## src/rtl/xnor_cmp_pkg.sv

```systemverilog
// rtl/xnor_cmp_pkg.sv - shared types and width helpers for the bit-serial compare scheduler
package xnor_cmp_pkg;

  typedef enum logic [1:0] {
    IDLE    = 2'd0,
    COMPARE = 2'd1,
    RESP    = 2'd2
  } state_t;

  // Requester-ID width; never narrower than one bit
  function automatic int calc_idw(input int n_req);
    return ($clog2(n_req) < 1) ? 1 : $clog2(n_req);
  endfunction

  // Bit-index width; never narrower than one bit
  function automatic int calc_bw(input int width);
    return ($clog2(width) < 1) ? 1 : $clog2(width);
  endfunction

endpackage

```

## src/rtl/xnor_cmp_scheduler_ex_nor_gate.sv

```systemverilog
// rtl/xnor_cmp_scheduler_ex_nor_gate.sv - single 1-bit XNOR cell shared by all requesters
module EX_NOR_GATE (
  output logic Y,
  input  logic A,
  input  logic B
);

  // Y is high when the two operand bits agree
  assign Y = ~(A ^ B);

endmodule

```

## src/rtl/xnor_cmp_scheduler.sv

```systemverilog
// rtl/xnor_cmp_scheduler.sv - round-robin bit-serial equality compare through one XNOR cell
module xnor_cmp_scheduler
  import xnor_cmp_pkg::*;
#(
  parameter  int WIDTH = 8,
  parameter  int N_REQ = 2,
  localparam int IDW   = calc_idw(N_REQ),
  localparam int BW    = calc_bw(WIDTH)
) (
  input  logic                   CLK,
  input  logic                   RST_N,
  input  logic [N_REQ-1:0]       REQ_VALID,
  output logic [N_REQ-1:0]       REQ_READY,
  input  logic [N_REQ*WIDTH-1:0] REQ_A,
  input  logic [N_REQ*WIDTH-1:0] REQ_B,
  output logic                   RSP_VALID,
  input  logic                   RSP_READY,
  output logic                   RSP_EQ,
  output logic [IDW-1:0]         RSP_ID,
  output logic [BW-1:0]          RSP_IDX,
  output logic                   BUSY
);

  state_t           r_state;
  logic [WIDTH-1:0] r_a_sh;
  logic [WIDTH-1:0] r_b_sh;
  logic [BW-1:0]    r_cnt;
  logic [IDW-1:0]   r_id;
  logic [IDW-1:0]   r_last;
  logic             r_rsp_valid;
  logic             r_rsp_eq;
  logic [BW-1:0]    r_rsp_idx;
  logic             r_busy;

  logic [N_REQ-1:0] w_grant;
  logic [IDW-1:0]   w_gid;
  logic             w_any;
  logic             w_bit_eq;
  logic             w_last_bit;

  // Round-robin pick: first valid requester starting just after the last one served
  always_comb begin
    logic [IDW-1:0] cand;
    w_grant = '0;
    w_gid   = '0;
    w_any   = 1'b0;
    cand    = '0;
    for (int k = 1; k <= N_REQ; k++) begin
      cand = IDW'((int'(r_last) + k) % N_REQ);
      if (!w_any && REQ_VALID[cand]) begin
        w_grant[cand] = 1'b1;
        w_gid         = cand;
        w_any         = 1'b1;
      end
    end
  end

  // Grant is only offered while idle and out of reset, so it can never overlap a response
  assign REQ_READY = w_grant & {N_REQ{RST_N}} & {N_REQ{r_state == IDLE}};

  EX_NOR_GATE u_xnor (
    .Y (w_bit_eq),
    .A (r_a_sh[0]),
    .B (r_b_sh[0])
  );

  assign w_last_bit = (r_cnt == BW'(WIDTH - 1));

  // Control FSM: accept, walk bits LSB-first with early exit, hold response until taken
  always_ff @(posedge CLK or negedge RST_N) begin
    if (!RST_N) begin
      r_state     <= IDLE;
      r_a_sh      <= '0;
      r_b_sh      <= '0;
      r_cnt       <= '0;
      r_id        <= '0;
      r_last      <= IDW'(N_REQ - 1);
      r_rsp_valid <= 1'b0;
      r_rsp_eq    <= 1'b0;
      r_rsp_idx   <= '0;
      r_busy      <= 1'b0;
    end else begin
      case (r_state)
        IDLE: begin
          if (w_any) begin
            r_a_sh  <= REQ_A[w_gid*WIDTH +: WIDTH];
            r_b_sh  <= REQ_B[w_gid*WIDTH +: WIDTH];
            r_id    <= w_gid;
            r_cnt   <= '0;
            r_busy  <= 1'b1;
            r_state <= COMPARE;
          end
        end
        COMPARE: begin
          if (!w_bit_eq) begin
            r_rsp_eq    <= 1'b0;
            r_rsp_idx   <= r_cnt;
            r_rsp_valid <= 1'b1;
            r_state     <= RESP;
          end else if (w_last_bit) begin
            r_rsp_eq    <= 1'b1;
            r_rsp_idx   <= '0;
            r_rsp_valid <= 1'b1;
            r_state     <= RESP;
          end else begin
            r_a_sh <= {1'b0, r_a_sh[WIDTH-1:1]};
            r_b_sh <= {1'b0, r_b_sh[WIDTH-1:1]};
            r_cnt  <= r_cnt + BW'(1);
          end
        end
        RESP: begin
          if (RSP_READY) begin
            r_last      <= r_id;
            r_rsp_valid <= 1'b0;
            r_busy      <= 1'b0;
            r_state     <= IDLE;
          end
        end
        default: begin
          r_rsp_valid <= 1'b0;
          r_busy      <= 1'b0;
          r_state     <= IDLE;
        end
      endcase
    end
  end

  assign RSP_VALID = r_rsp_valid;
  assign RSP_EQ    = r_rsp_eq;
  assign RSP_ID    = r_id;
  assign RSP_IDX   = r_rsp_idx;
  assign BUSY      = r_busy;

endmodule
```

## config.mk

```make
export PLATFORM = ihp-sg13g2
export DESIGN_NAME = xnor_cmp_scheduler
export DESIGN_NICKNAME = d
export VERILOG_FILES = /design/src/rtl/xnor_cmp_pkg.sv /design/src/rtl/xnor_cmp_scheduler_ex_nor_gate.sv /design/src/rtl/xnor_cmp_scheduler.sv
export SDC_FILE = /design/constraint.sdc
export NUM_CORES = 1
export LEC_CHECK = 0
export BUFFER_PORTS_ARGS = -buffer_cell sg13g2_buf_4
export CORE_UTILIZATION = 40
export DETAILED_ROUTE_END_ITERATION = 7
export GPL_ROUTABILITY_DRIVEN = 0
export GPL_TIMING_DRIVEN = 0
export PLACE_DENSITY = 0.72
export SYNTH_ARGS = -nofsm -noshare
export SYNTH_HDL_FRONTEND = slang
export SYNTH_HIERARCHICAL = 1
export SYNTH_SLANG_ARGS = --single-unit
```

## constraint.sdc

```tcl
create_clock -name CLK -period 2.45 [get_ports CLK]
set_input_delay 0.3675 -clock CLK [delete_from_list [all_inputs] [get_ports CLK]]
set_output_delay 0.3675 -clock CLK [all_outputs]
set_load 0.01 [all_outputs]
```

==> After elaboration in Yosys (flattened, before gate mapping) <==
Cells that the tools add are included.
{ "op_classes": {"add_sub_neg": 3, "n_lt_le_gt_ge": 4, "n_reduce_logical": 14, "n_mux": 40, "multipliers": 0, "n_eq_ne": 8, "div": 0, "bitwise": 6, "n_shift": 2} }
{ "op_table": {"columns": ["cell", "count"], "rows": [
  ["8-bit 2-to-1 mux", 6],
  ["8-bit one-hot mux with 2 select lines", 2],
  ["16-bit by 5-bit variable part select with 8-bit output", 2],
  ["1-bit 2-to-1 mux", 15],
  ["3-bit 2-to-1 mux", 5],
  ["2-bit 2-to-1 mux", 6],
  ["3-bit AND reduction", 3],
  ["2-bit inequality test (second input constant)", 4],
  ["1-bit one-hot mux with 3 select lines", 2],
  ["2-bit one-hot mux with 3 select lines", 1],
  ["3-bit one-hot mux with 2 select lines", 1],
  ["2-bit AND reduction", 3],
  ["2-bit bitwise AND", 2],
  ["1-bit by 2-bit less-than comparator with 1-bit output (second input constant)", 2],
  ["4-bit AND reduction", 1],
  ["2-bit nonzero test", 2],
  ["3-bit by 1-bit adder with 3-bit output (second input constant)", 1],
  ["3-bit equality test (second input constant)", 1],
  ["1-bit logical AND", 3],
  ["3-bit by 2-bit inequality test with 1-bit output (second input constant)", 1],
  ["1-bit adder (second input constant)", 2],
  ["1-bit demux with 1-bit select", 2],
  ["2-bit by 1-bit equality test with 1-bit output (second input constant)", 1],
  ["2-bit equality test (second input constant)", 1],
  ["other kinds (6)", 8]
]} }
{ "totals": {"ff_bits": 29, "word_cells": 87, "inputBits": 37, "romBits": 0, "output_inout_bits": 9, "latchBits": 0, "n_memories": 0, "mem_bits_rw": 0} }

==> Longest topological paths before layout <==
Gate-level depths: netlist of the first run.
{ "logic_depth": {"ltp_word": 10, "ltp_mapped": 7, "ltp_nobuf": 4} }

==> Modules after synthesis <==
Netlist of the first run, hierarchy kept.
{ "by_module_without_submodules": {"columns": ["mod", "cells_each", "seq_area_each_um2", "area_per_inst_um2", "instances"], "rows": [
  ["xnor_cmp_scheduler", 187, 1420.7, 3007.7, 1],
  ["EX_NOR_GATE", 1, 0.0, 14.5, 1]
]} }

==> Worst setup path before layout of the first run <==
OpenSTA, ideal clock, no wires.
{ "synth_timing": {"path_type": "input-to-output", "from": "input port REQ_VALID[1]", "to": "output port REQ_READY[1]", "n_path_buf": 2, "stages": 5, "path_slack_ns": 1.143, "arrival_time_ns": 0.940, "required_ns": 2.082, "cell_sequence": "buf_2 inv_1 buf_1 nor2_1 and3_1"} }
{ "synth_between": {"elab_chain_cells": 8, "word_cells_on_any_way": 12, "classes_between": "mux (7); bitwise (3); reduce/logical (2)"} }
{ "synth_rtl": {"columns": ["element", "line_no", "text"], "rows": [
  ["start, declared", "xnor_cmp_scheduler.sv:12", "input logic [N_REQ-1:0] REQ_VALID,"],
  ["1-bit 2-to-1 mux (not written as such) (2 in a row)", "xnor_cmp_scheduler.sv:50", "if (!w_any && REQ_VALID[cand]) begin"],
  ["1-bit 2-to-1 mux", "xnor_cmp_scheduler.sv:50", null],
  ["1-bit zero test", "xnor_cmp_scheduler.sv:50", null],
  ["1-bit logical AND", "xnor_cmp_scheduler.sv:50", null],
  ["2-bit 2-to-1 mux *", "xnor_cmp_scheduler.sv:50", null],
  ["2-bit bitwise AND * (2 in a row)", "xnor_cmp_scheduler.sv:59", "assign REQ_READY = w_grant & {N_REQ{RST_N}} & {N_REQ{r_state == IDLE}};"],
  ["end, declared", "xnor_cmp_scheduler.sv:13", "output logic [N_REQ-1:0] REQ_READY,"]
]} }
Every way passes the cells marked *; elsewhere a longest branch is shown, timed or not. The select of a mux whose other input is x is not followed.

==> Worst setup path after layout of the first run <==
Ends and elaborated chain as after synthesis.

==> metrics.txt, run 1 <==
Hold WC Path Type reg -> reg; Post-CTS Hold Buffers 0; Worst EP arrival approximately 1.5 ns; Via density about 5.9; DR WL Metal4 about 190 um; Ys Warns 4; post_cts resized 0; GRT Resource Usage Total 6.28%; hpwl dp approximately 5 mm; largest net degree at the start of global routing 9; area of the multi-input gates between 1000 and 1500 um2; first-pass GRT wire length 10.1 mm; die width between 100 and 150 um; Tmin final approximately 1.9 ns; total CTS buffers 9; IO buf count 45; core region area about 7000 um2; clk sinks 29; startpoint types input pin; actual slew at the worst max-slew pin 0.270 ns; Clock Skew between 0.003 and 0.004 ns; crit path capture type output pin; leakage power approximately 0.23 uW; synthesized cell area a little over 3000 um2; worst skew pair latency ~0.22 ns; Root Buffer buf_4; CTS clk-pin slew, worst paths roughly 0.030 ns; final net count 295; #FFs+latches synth 29; status complete, no violations; register area approximately 1400 um2; fillers between 400 and 500; kind of critical path in -> out; Metal3 wire len between 2 and 3 mm; Fin. Hold Viols 0; Pins Over Slew Limit 0; Die H around 120 um; Synth Instances ~190; n_taps 0; drt first pass iters 4; share of cells above drive strength 1 23.2%; maximum VDD drop ~3.8 mV; Antenna Cells 0; total gr overflow 0; setup TNS 0 ns; Tcrit/Tclk final between 70 and 80%; Rel. slew slack 89.2%; Placement Setup Slack 0.541 ns; postcts setup bufs 0; Initial Util a little over two fifths; clock buffer depth 2; sequential area share after synthesis 47.0%; Fmax between 500 and 600 MHz; DR WL/cell ~25 um; Crit path required time 2.08 ns; die area around 15000 um2; setup ws final 0.548 ns; unrepaired setup endpoints after global routing no; row count 22; synthesized area per cell about 16 um2; CP Max Fanout 8; residual DRC count 0; drt initial violations 76; antenna viol nets, final 0; syn_nets between 200 and 250; initial antenna violation count 0; PD cells around 550 nW/um2; vias in the first global route between 1500 and 2000; via count 1534; post-synth cell types 24; Max-cap violations 0; Routed Metal2 length 3.26 mm; Syn-to-layout area delta 29.8%; max-fanout violation count 0; WL final 6.45 mm; IO Pins 46; CTS tree done; final setup fails 0; H-Tree Depth 3
==> registers in the layout, indices dropped and copies added, names as in the netlist <==
name	flops
BUSY	1
RSP_EQ	1
RSP_ID	1
RSP_IDX	3
RSP_VALID	1
r_a_sh	8
r_b_sh	8
r_cnt	3
r_last	1
r_state	2
==> path summary, 6_finish.rpt <==
path	end	cells after the start	slack, ns	startpoint
min	r_b_sh[7]$_DFFE_PN0P_	2	0.30	r_b_sh[7]$_DFFE_PN0P_
max in group asynchronous	r_b_sh[4]$_DFFE_PN0P_	4	1.44	RST_N
max	REQ_READY[1]	9	0.55	REQ_VALID[1]
min reg2reg	r_b_sh[7]$_DFFE_PN0P_	2	0.30	r_b_sh[7]$_DFFE_PN0P_
max reg2reg	r_a_sh[2]$_DFFE_PN0P_	7	0.99	r_a_sh[0]$_DFFE_PN0P_
min in group asynchronous	r_cnt[1]$_DFFE_PN0P_	2	0.47	RST_N
==> where the power goes <==
group / internal (uW) / total [uW] / switching (uW)
combinational: 474 / 860 / 386
sequential: 947 / 1040 / 89.3
clock: 138 / 253 / 115
==> Yosys cell counts <==
master	instances	area share, %
dfrbpq_1	29	47
o21ai_1	21	6.3
and2_1	20	6.0
inv_1	18	3.2
a21oi_1	17	5.1
mux2_1	16	9.6
a22oi_1	15	5.4
nand2_1	9	2.2
buf_1	8	1.9
nor2_1	7	1.7
nand3_1	5	1.5
nand2b_1	4	1.2
a21o_1	3	1.3
and3_1	3	1.3
buf_2	3	0.90
nand3b_1	2	0.84
and4_1	1	0.48
buf_16	1	1.5
buf_8	1	0.78
nand4_1	1	0.36
nor2b_1	1	0.30
nor2b_2	1	0.42
nor3_1	1	0.30
xnor2_1	1	0.48
==> critical path, cell delays in order <==
cell and delay [ns]:
buf_4 0.07, buf_2 0.08, buf_1 0.17, inv_1 0.15, buf_1 0.14, buf_1 0.18
nor2_1 0.13, and3_1 0.15, buf_4 0.09
==> final cells by class <==
cell class | instances | area share, %
timing repair buffer | 59 | 19.2
sequential | 29 | 36.2
clock buffer | 9 | 3.33
buffer | 13 | 3.93
inverter | 18 | 2.50
multi-input combinational | 128 | 34.4
clock inverter | 3 | 0.416
==> metal layers <==
layer / share of wire, % / global-route usage (%) / up-vias
Metal5: 0 / 0 / -
Metal4: 3.0 / 0 / 0
Metal3: 46 / 9.90 / 42
Metal2: 51 / 15.9 / 683
Metal1: - / - / 809
==> cells by family after synthesis <==
family	share of synthesized area (%)
xor gates and xnor gates	0.480
and+or+nand+nor	16.5
muxes	9.61
DFF	47.0
AOI/OAI and AO/OA	18.1
buffers and inverters	8.34
==> per-stage QoR <==
step | total power, uW | cells | util (%) | area (um2) | hold slack, ns
CTS | 2160 | 259 | 54.6 | 3920 | 0.303
global route | 2280 | 259 | 54.6 | 3920 | 0.318
detailed placement | 1900 | 247 | 52.6 | 3780 | 0.292
global placement | 1860 | 233 | 51.2 | 3680 | 0.280
floorplan | 1640 | 188 | - | 3020 | 0.267
finish | 2150 | 259 | 54.6 | 3920 | 0.299
==> cell usage in the layout, fill, tap and decap left out, types with 2 or more instances in the layout <==
cell type  Yosys  routed
inv_1         18      21
buf_1          8      22
a22oi_1       15      15
a21oi_1       17      17
buf_2          3       3
nand3b_1       2       2
nand2_1        9       9
and3_1         3       3
buf_4          0      54
nor2_1         7       7
nand2b_1       4       4
mux2_1        16      16
nand3_1        5       5
and2_1        20      20
dfrbpq_1      29      29
a21o_1         3       3
o21ai_1       21      21
No activity file was read; power rests on OpenSTA's default activity.
==> run 2: changes to the inputs <==
PLACE_DENSITY = 0.74   (was 0.72)
clock period = 1.61 ns   (was 2.45 ns; I/O delays follow)
==> run 2 against run 1 <==
Compared with the run above: non-clock buffer count unchanged; clock power increased by 50%; total power up 52%; die area unchanged; largest power group unchanged; highest routed layer unchanged.
==> metrics.txt, run 2 (synthesis results as in run 1) <==
die area 14900 um2; crit path buf inv count 7; startpoint types input pin; total gr overflow 0; commonest non-fill, non-tap cell in the layout buf_4; fillers between 400 and 500; clk sinks 29; setup TNS 0 ns; Tmin final between 1.5 and 2 ns; core region area slightly above 7000 um2; n_taps 0; WL final ~6.3 mm; Antenna Cells 0; status complete, no violations; vias in the first global route around 1700; Tcrit/Tclk final roughly 95%; Max-cap violations 0; GRT Resource Usage Total 6.36%; PD cells between 800 and 900 nW/um2; Via density a little under 6; Syn-to-layout area delta 30.1%; die width 122 um; WHS 0.227 ns; row count 22; CP peak stage delay approximately 0.17 ns; register area 1420 um2; CTS clk-pin slew, worst paths 0.04 ns; total CTS buffers 9; first-pass GRT wire length roughly 10 mm; kind of critical path in -> out; residual DRC count 0; Clock Skew around 0.0044 ns; hpwl dp roughly 5 mm; Worst path slowest cell buf_1; overall power about 3300 uW; antenna viol nets, final 0; Fin. Hold Viols 0; clock buffer depth 2; Largest delay share family, worst path buffers and inverters; final net count around 300; Die H around 120 um; maximum VDD drop ~5.6 mV; Fmax roughly 660 MHz; Placement Setup Slack -0.0585 ns; DR WL/cell ~24 um; CTS tree done; CP Max Fanout 8; largest net degree at the start of global routing 9; max-fanout violation count 0; actual slew at the worst max-slew pin between 0.2 and 0.3 ns; Crit path required time between 1 and 1.5 ns; share of cells above drive strength 1 about a quarter; drt first pass iters 4; Hold WC Path Type in -> reg; leakage power between 0.2 and 0.25 uW; crit path capture type output pin; drt initial violations 128; initial antenna violation count 0; Root Buffer buf_4; Worst EP arrival about 1.3 ns; IO Pins 46; area of the multi-input gates roughly 1400 um2; IO buf count 45; via count about 1500; Top Registers r_a_sh (8), r_b_sh (8); ordered list of cells on the worst path buf_4, buf_2, buf_2, inv_2, buf_1, buf_1, nor2_1, and3_1, buf_4; H-Tree Depth 3; unrepaired setup endpoints after global routing no; Initial Util 42.1%; Pins Over Slew Limit 0; Rel. slew slack 89.0%; most frequent cells in the layout buf_4, dfrbpq_1, buf_1, o21ai_1; final setup fails 0; setup ws final around 0.087 ns; worst skew pair latency ~0.22 ns
run 2: per-stage QoR:
step / utilization, % / cells / area [um2]
after floorplan: - / 188 / 3020
after global placement: 51.2 / 233 / 3680
after detailed placement: 52.6 / 247 / 3780
after CTS: 54.7 / 259 / 3930
after global routing: 54.7 / 259 / 3930
final: 54.7 / 259 / 3930
run 2: area by class of cell:
type	count	share of cell area (%)
sequential	29	36.1
multi-input combinational	128	34.4
timing repair buffer	59	19.2
buffer	13	3.92
clock buffer	9	3.32
inverter	18	2.54
clock inverter	3	0.415
run 2: what timing repair did:
item                       4_1_cts  5_1_grt
resized for setup                2        1
hold buffers                     0        0
setup buffers                    0        0
pin swaps                        0        0
setup endpoints to repair        1        1
run 2: tightest hold or removal path, stage by stage:
cell and delay [ns]:
buf_4 0.06, nand3b_1 0.06, o21ai_1 0.05
run 2: power by group:
| part | switching, uW | internal, uW |
|---|---|---|
| logic | 588 | 723 |
| registers | 136 | 1440 |
| clock network | 170 | 209 |
| total | 894 | 2370 |
run 2: path summary, 6_finish.rpt:
| check | from | endpoint | cells after the start | slack, ns |
|---|---|---|---|---|
| hold / removal | RSP_READY | r_last$_DFFE_PN1P_ | 3 | 0.23 |
| setup / recovery | REQ_VALID[1] | REQ_READY[1] | 9 | 0.09 |
| max in group asynchronous | RST_N | RSP_VALID$_DFFE_PN0P_ | 4 | 0.75 |
| min in group asynchronous | RST_N | r_cnt[2]$_DFFE_PN0P_ | 2 | 0.32 |
| hold reg to reg | r_a_sh[7]$_DFFE_PN0P_ | r_a_sh[7]$_DFFE_PN0P_ | 2 | 0.29 |
| setup reg to reg | r_a_sh[0]$_DFFE_PN0P_ | r_a_sh[1]$_DFFE_PN0P_ | 7 | 0.15 |
run 2: layer usage:
layer / wire, um / global-route usage, %
Metal4: 151 / 0.0322
Metal5: 0 / 0
Metal3: 2960 / 10.4
Metal2: 3200 / 15.7
==> run 3: changes to the inputs <==
BUFFER_PORTS_ARGS = default   (was -buffer_cell sg13g2_buf_4)
DONT_BUFFER_PORTS = 1   (was default)
MAX_ROUTING_LAYER = Metal4   (was default)
PLACE_DENSITY = 0.67   (was 0.74)
==> run 3 against run 2 <==
Compared with the run above: sequential share of layout area up 7.7 points; die area stayed put; sequential power barely moved; cell count is 19% lower; first-iteration DRC count fell by 48%; maximum frequency up 4.8%; total power is 4.1% lower; via count fell by 14%; combinational power down 12%; critical path depth down 2; critical endpoint is now r_a_sh[1]$_DFFE_PN0P_; largest power group unchanged; highest routed layer unchanged.
==> metrics.txt, run 3 (synthesis results as in run 1) <==
status complete, no violations; register area ~1400 um2; die area 14900 um2; GRT Resource Usage Total slightly above 8%; Tmin final roughly 1.5 ns; initial antenna violation count 0; Tcrit/Tclk final 90.3%; Initial Util a little over two fifths; setup ws final 0.156 ns; fin area between 3000 and 4000 um2; Hold WC Path Type in -> async; final std cells w/o fill about 210; residual DRC count 0; Max-cap violations 0; Placement Setup Slack approximately 0.14 ns; placed inst area approximately 3000 um2; max-fanout violation count 0; core region area 7190 um2; combinational power share ~37%; fillers between 400 and 500; Syn-to-layout area delta 7.14%; most frequent cells in the layout dfrbpq_1, inv_1, o21ai_1; total CTS buffers 9; hpwl dp approximately 4.6 mm; Top Registers r_a_sh (8), r_b_sh (8); clock share of power roughly an eighth; share of cells above drive strength 1 roughly 7.7%; Fmax roughly 690 MHz; DR WL/cell approximately 29 um; IO buf count 0; leakage power 0.258 uW; Worst EP arrival approximately 1.6 ns; clock buffer depth 2; IO Pins 46; antenna viol nets, final 0; Fin. Hold Viols 0; Via density 6.30; largest net degree at the start of global routing 32; Die H around 120 um; maximum VDD drop approximately 6.6 mV; kind of critical path reg -> reg; WL final about 6.0 mm; n_taps 0; H-Tree Depth 3; Seq pwr share 51.1%; overall power between 3000 and 4000 uW; Post-CTS Hold Buffers 0; actual slew at the worst max-slew pin around 0.27 ns; Pins Over Slew Limit 0; Int Pwr approximately 2300 uW; Antenna Cells 0; CTS clk-pin slew, worst paths 0.04 ns; via count between 1000 and 1500; Clock Skew 0.00346 ns; CTS tree done; Crit path required time 1.71 ns; PD cells ~970 nW/um2; dpl cells 197; sw frac 27.5%; drt first pass iters 4; die width approximately 120 um; commonest non-fill, non-tap cell in the layout dfrbpq_1; vias in the first global route ~1400; final net count between 200 and 250; CP Max Fanout 8; first-pass GRT wire length roughly 9.1 mm; total gr overflow 0; startpoint types register; Root Buffer buf_4; Rel. slew slack approximately nine tenths; setup TNS 0 ns; unrepaired setup endpoints after global routing no; area of the multi-input gates 1350 um2; crit path capture type register; Psw between 800 and 900 uW; clk sinks 29; row count 22; final setup fails 0; drt initial violations between 60 and 70; worst skew pair latency between 0.2 and 0.25 ns
run 3: changes by cell type in the layout (fill, tap and decap cells not counted):
cell   change
buf_1      -4
buf_4     -45
buf_2      -1
inv_2      -1
inv_1      +1
run 3: stage by stage:
| step | util [%] | hold slack (ns) |
|---|---|---|
| floorplan | - | 0.267 |
| global placement | 42.1 | 0.287 |
| detailed placement | 43.0 | 0.286 |
| CTS | 45.0 | 0.126 |
| global route | 45.1 | 0.114 |
| finish | 45.1 | 0.121 |
run 3: cell type report:
cell class | count | area share (%)
Clock buffer | 9 | 4.03
Sequential cell | 29 | 43.9
Clock inverter | 3 | 0.504
Buffer | 13 | 4.76
Timing Repair Buffer | 9 | 2.02
Inverter | 18 | 3.03
Multi-Input combinational cell | 128 | 41.8
run 3: critical path: stages (launching register included):
cell	delay, ns
dfrbpq_1	0.20
xnor2_1	0.24
nand3_1	0.22
and2_1	0.14
buf_8	0.09
buf_16	0.08
buf_1	0.18
mux2_1	0.18
run 3: power by group through the flow:
stage / clock network [uW] / logic, uW / registers [uW]
after CTS: 397 / 1150 / 1600
final: 388 / 1150 / 1600
after floorplan: 0 / 942 / 1560
after detailed placement: 0 / 1140 / 1620
after global routing: 429 / 1260 / 1640
after global placement: 0 / 1100 / 1610
run 3: repair_timing:
| action | 4_1_cts | 5_1_grt |
|---|---|---|
| endpoints found under the hold margin | 0 | 0 |
| endpoints found under the setup margin | 0 | 1 |
| setup buffers | 0 | 0 |
| resized for setup | 0 | 1 |
run 3: final timing paths:
kind | from | to | depth (start not counted) | slack [ns]
max | r_a_sh[0]$_DFFE_PN0P_ | r_a_sh[1]$_DFFE_PN0P_ | 7 | 0.16
min | RST_N | r_b_sh[6]$_DFFE_PN0P_ | 0 | 0.12
max reg2reg | r_a_sh[0]$_DFFE_PN0P_ | r_a_sh[1]$_DFFE_PN0P_ | 7 | 0.16
min reg2reg | r_a_sh[7]$_DFFE_PN0P_ | r_a_sh[7]$_DFFE_PN0P_ | 2 | 0.30
max in group asynchronous | RST_N | RSP_IDX[0]$_DFFE_PN0P_ | 0 | 1.46
min in group CLK | RSP_READY | r_state[1]$_DFFE_PN0P_ | 2 | 0.16
run 3: layer usage:
layer	global-route usage (%)	part of all wire, %	vias to the layer above	wire (um)
Metal3	9.26	46	31	2780
Metal4	0	2.1	0	125
Metal2	15.3	51	570	3070
Metal1	-	-	715	-
Metal5	-	0	-	0
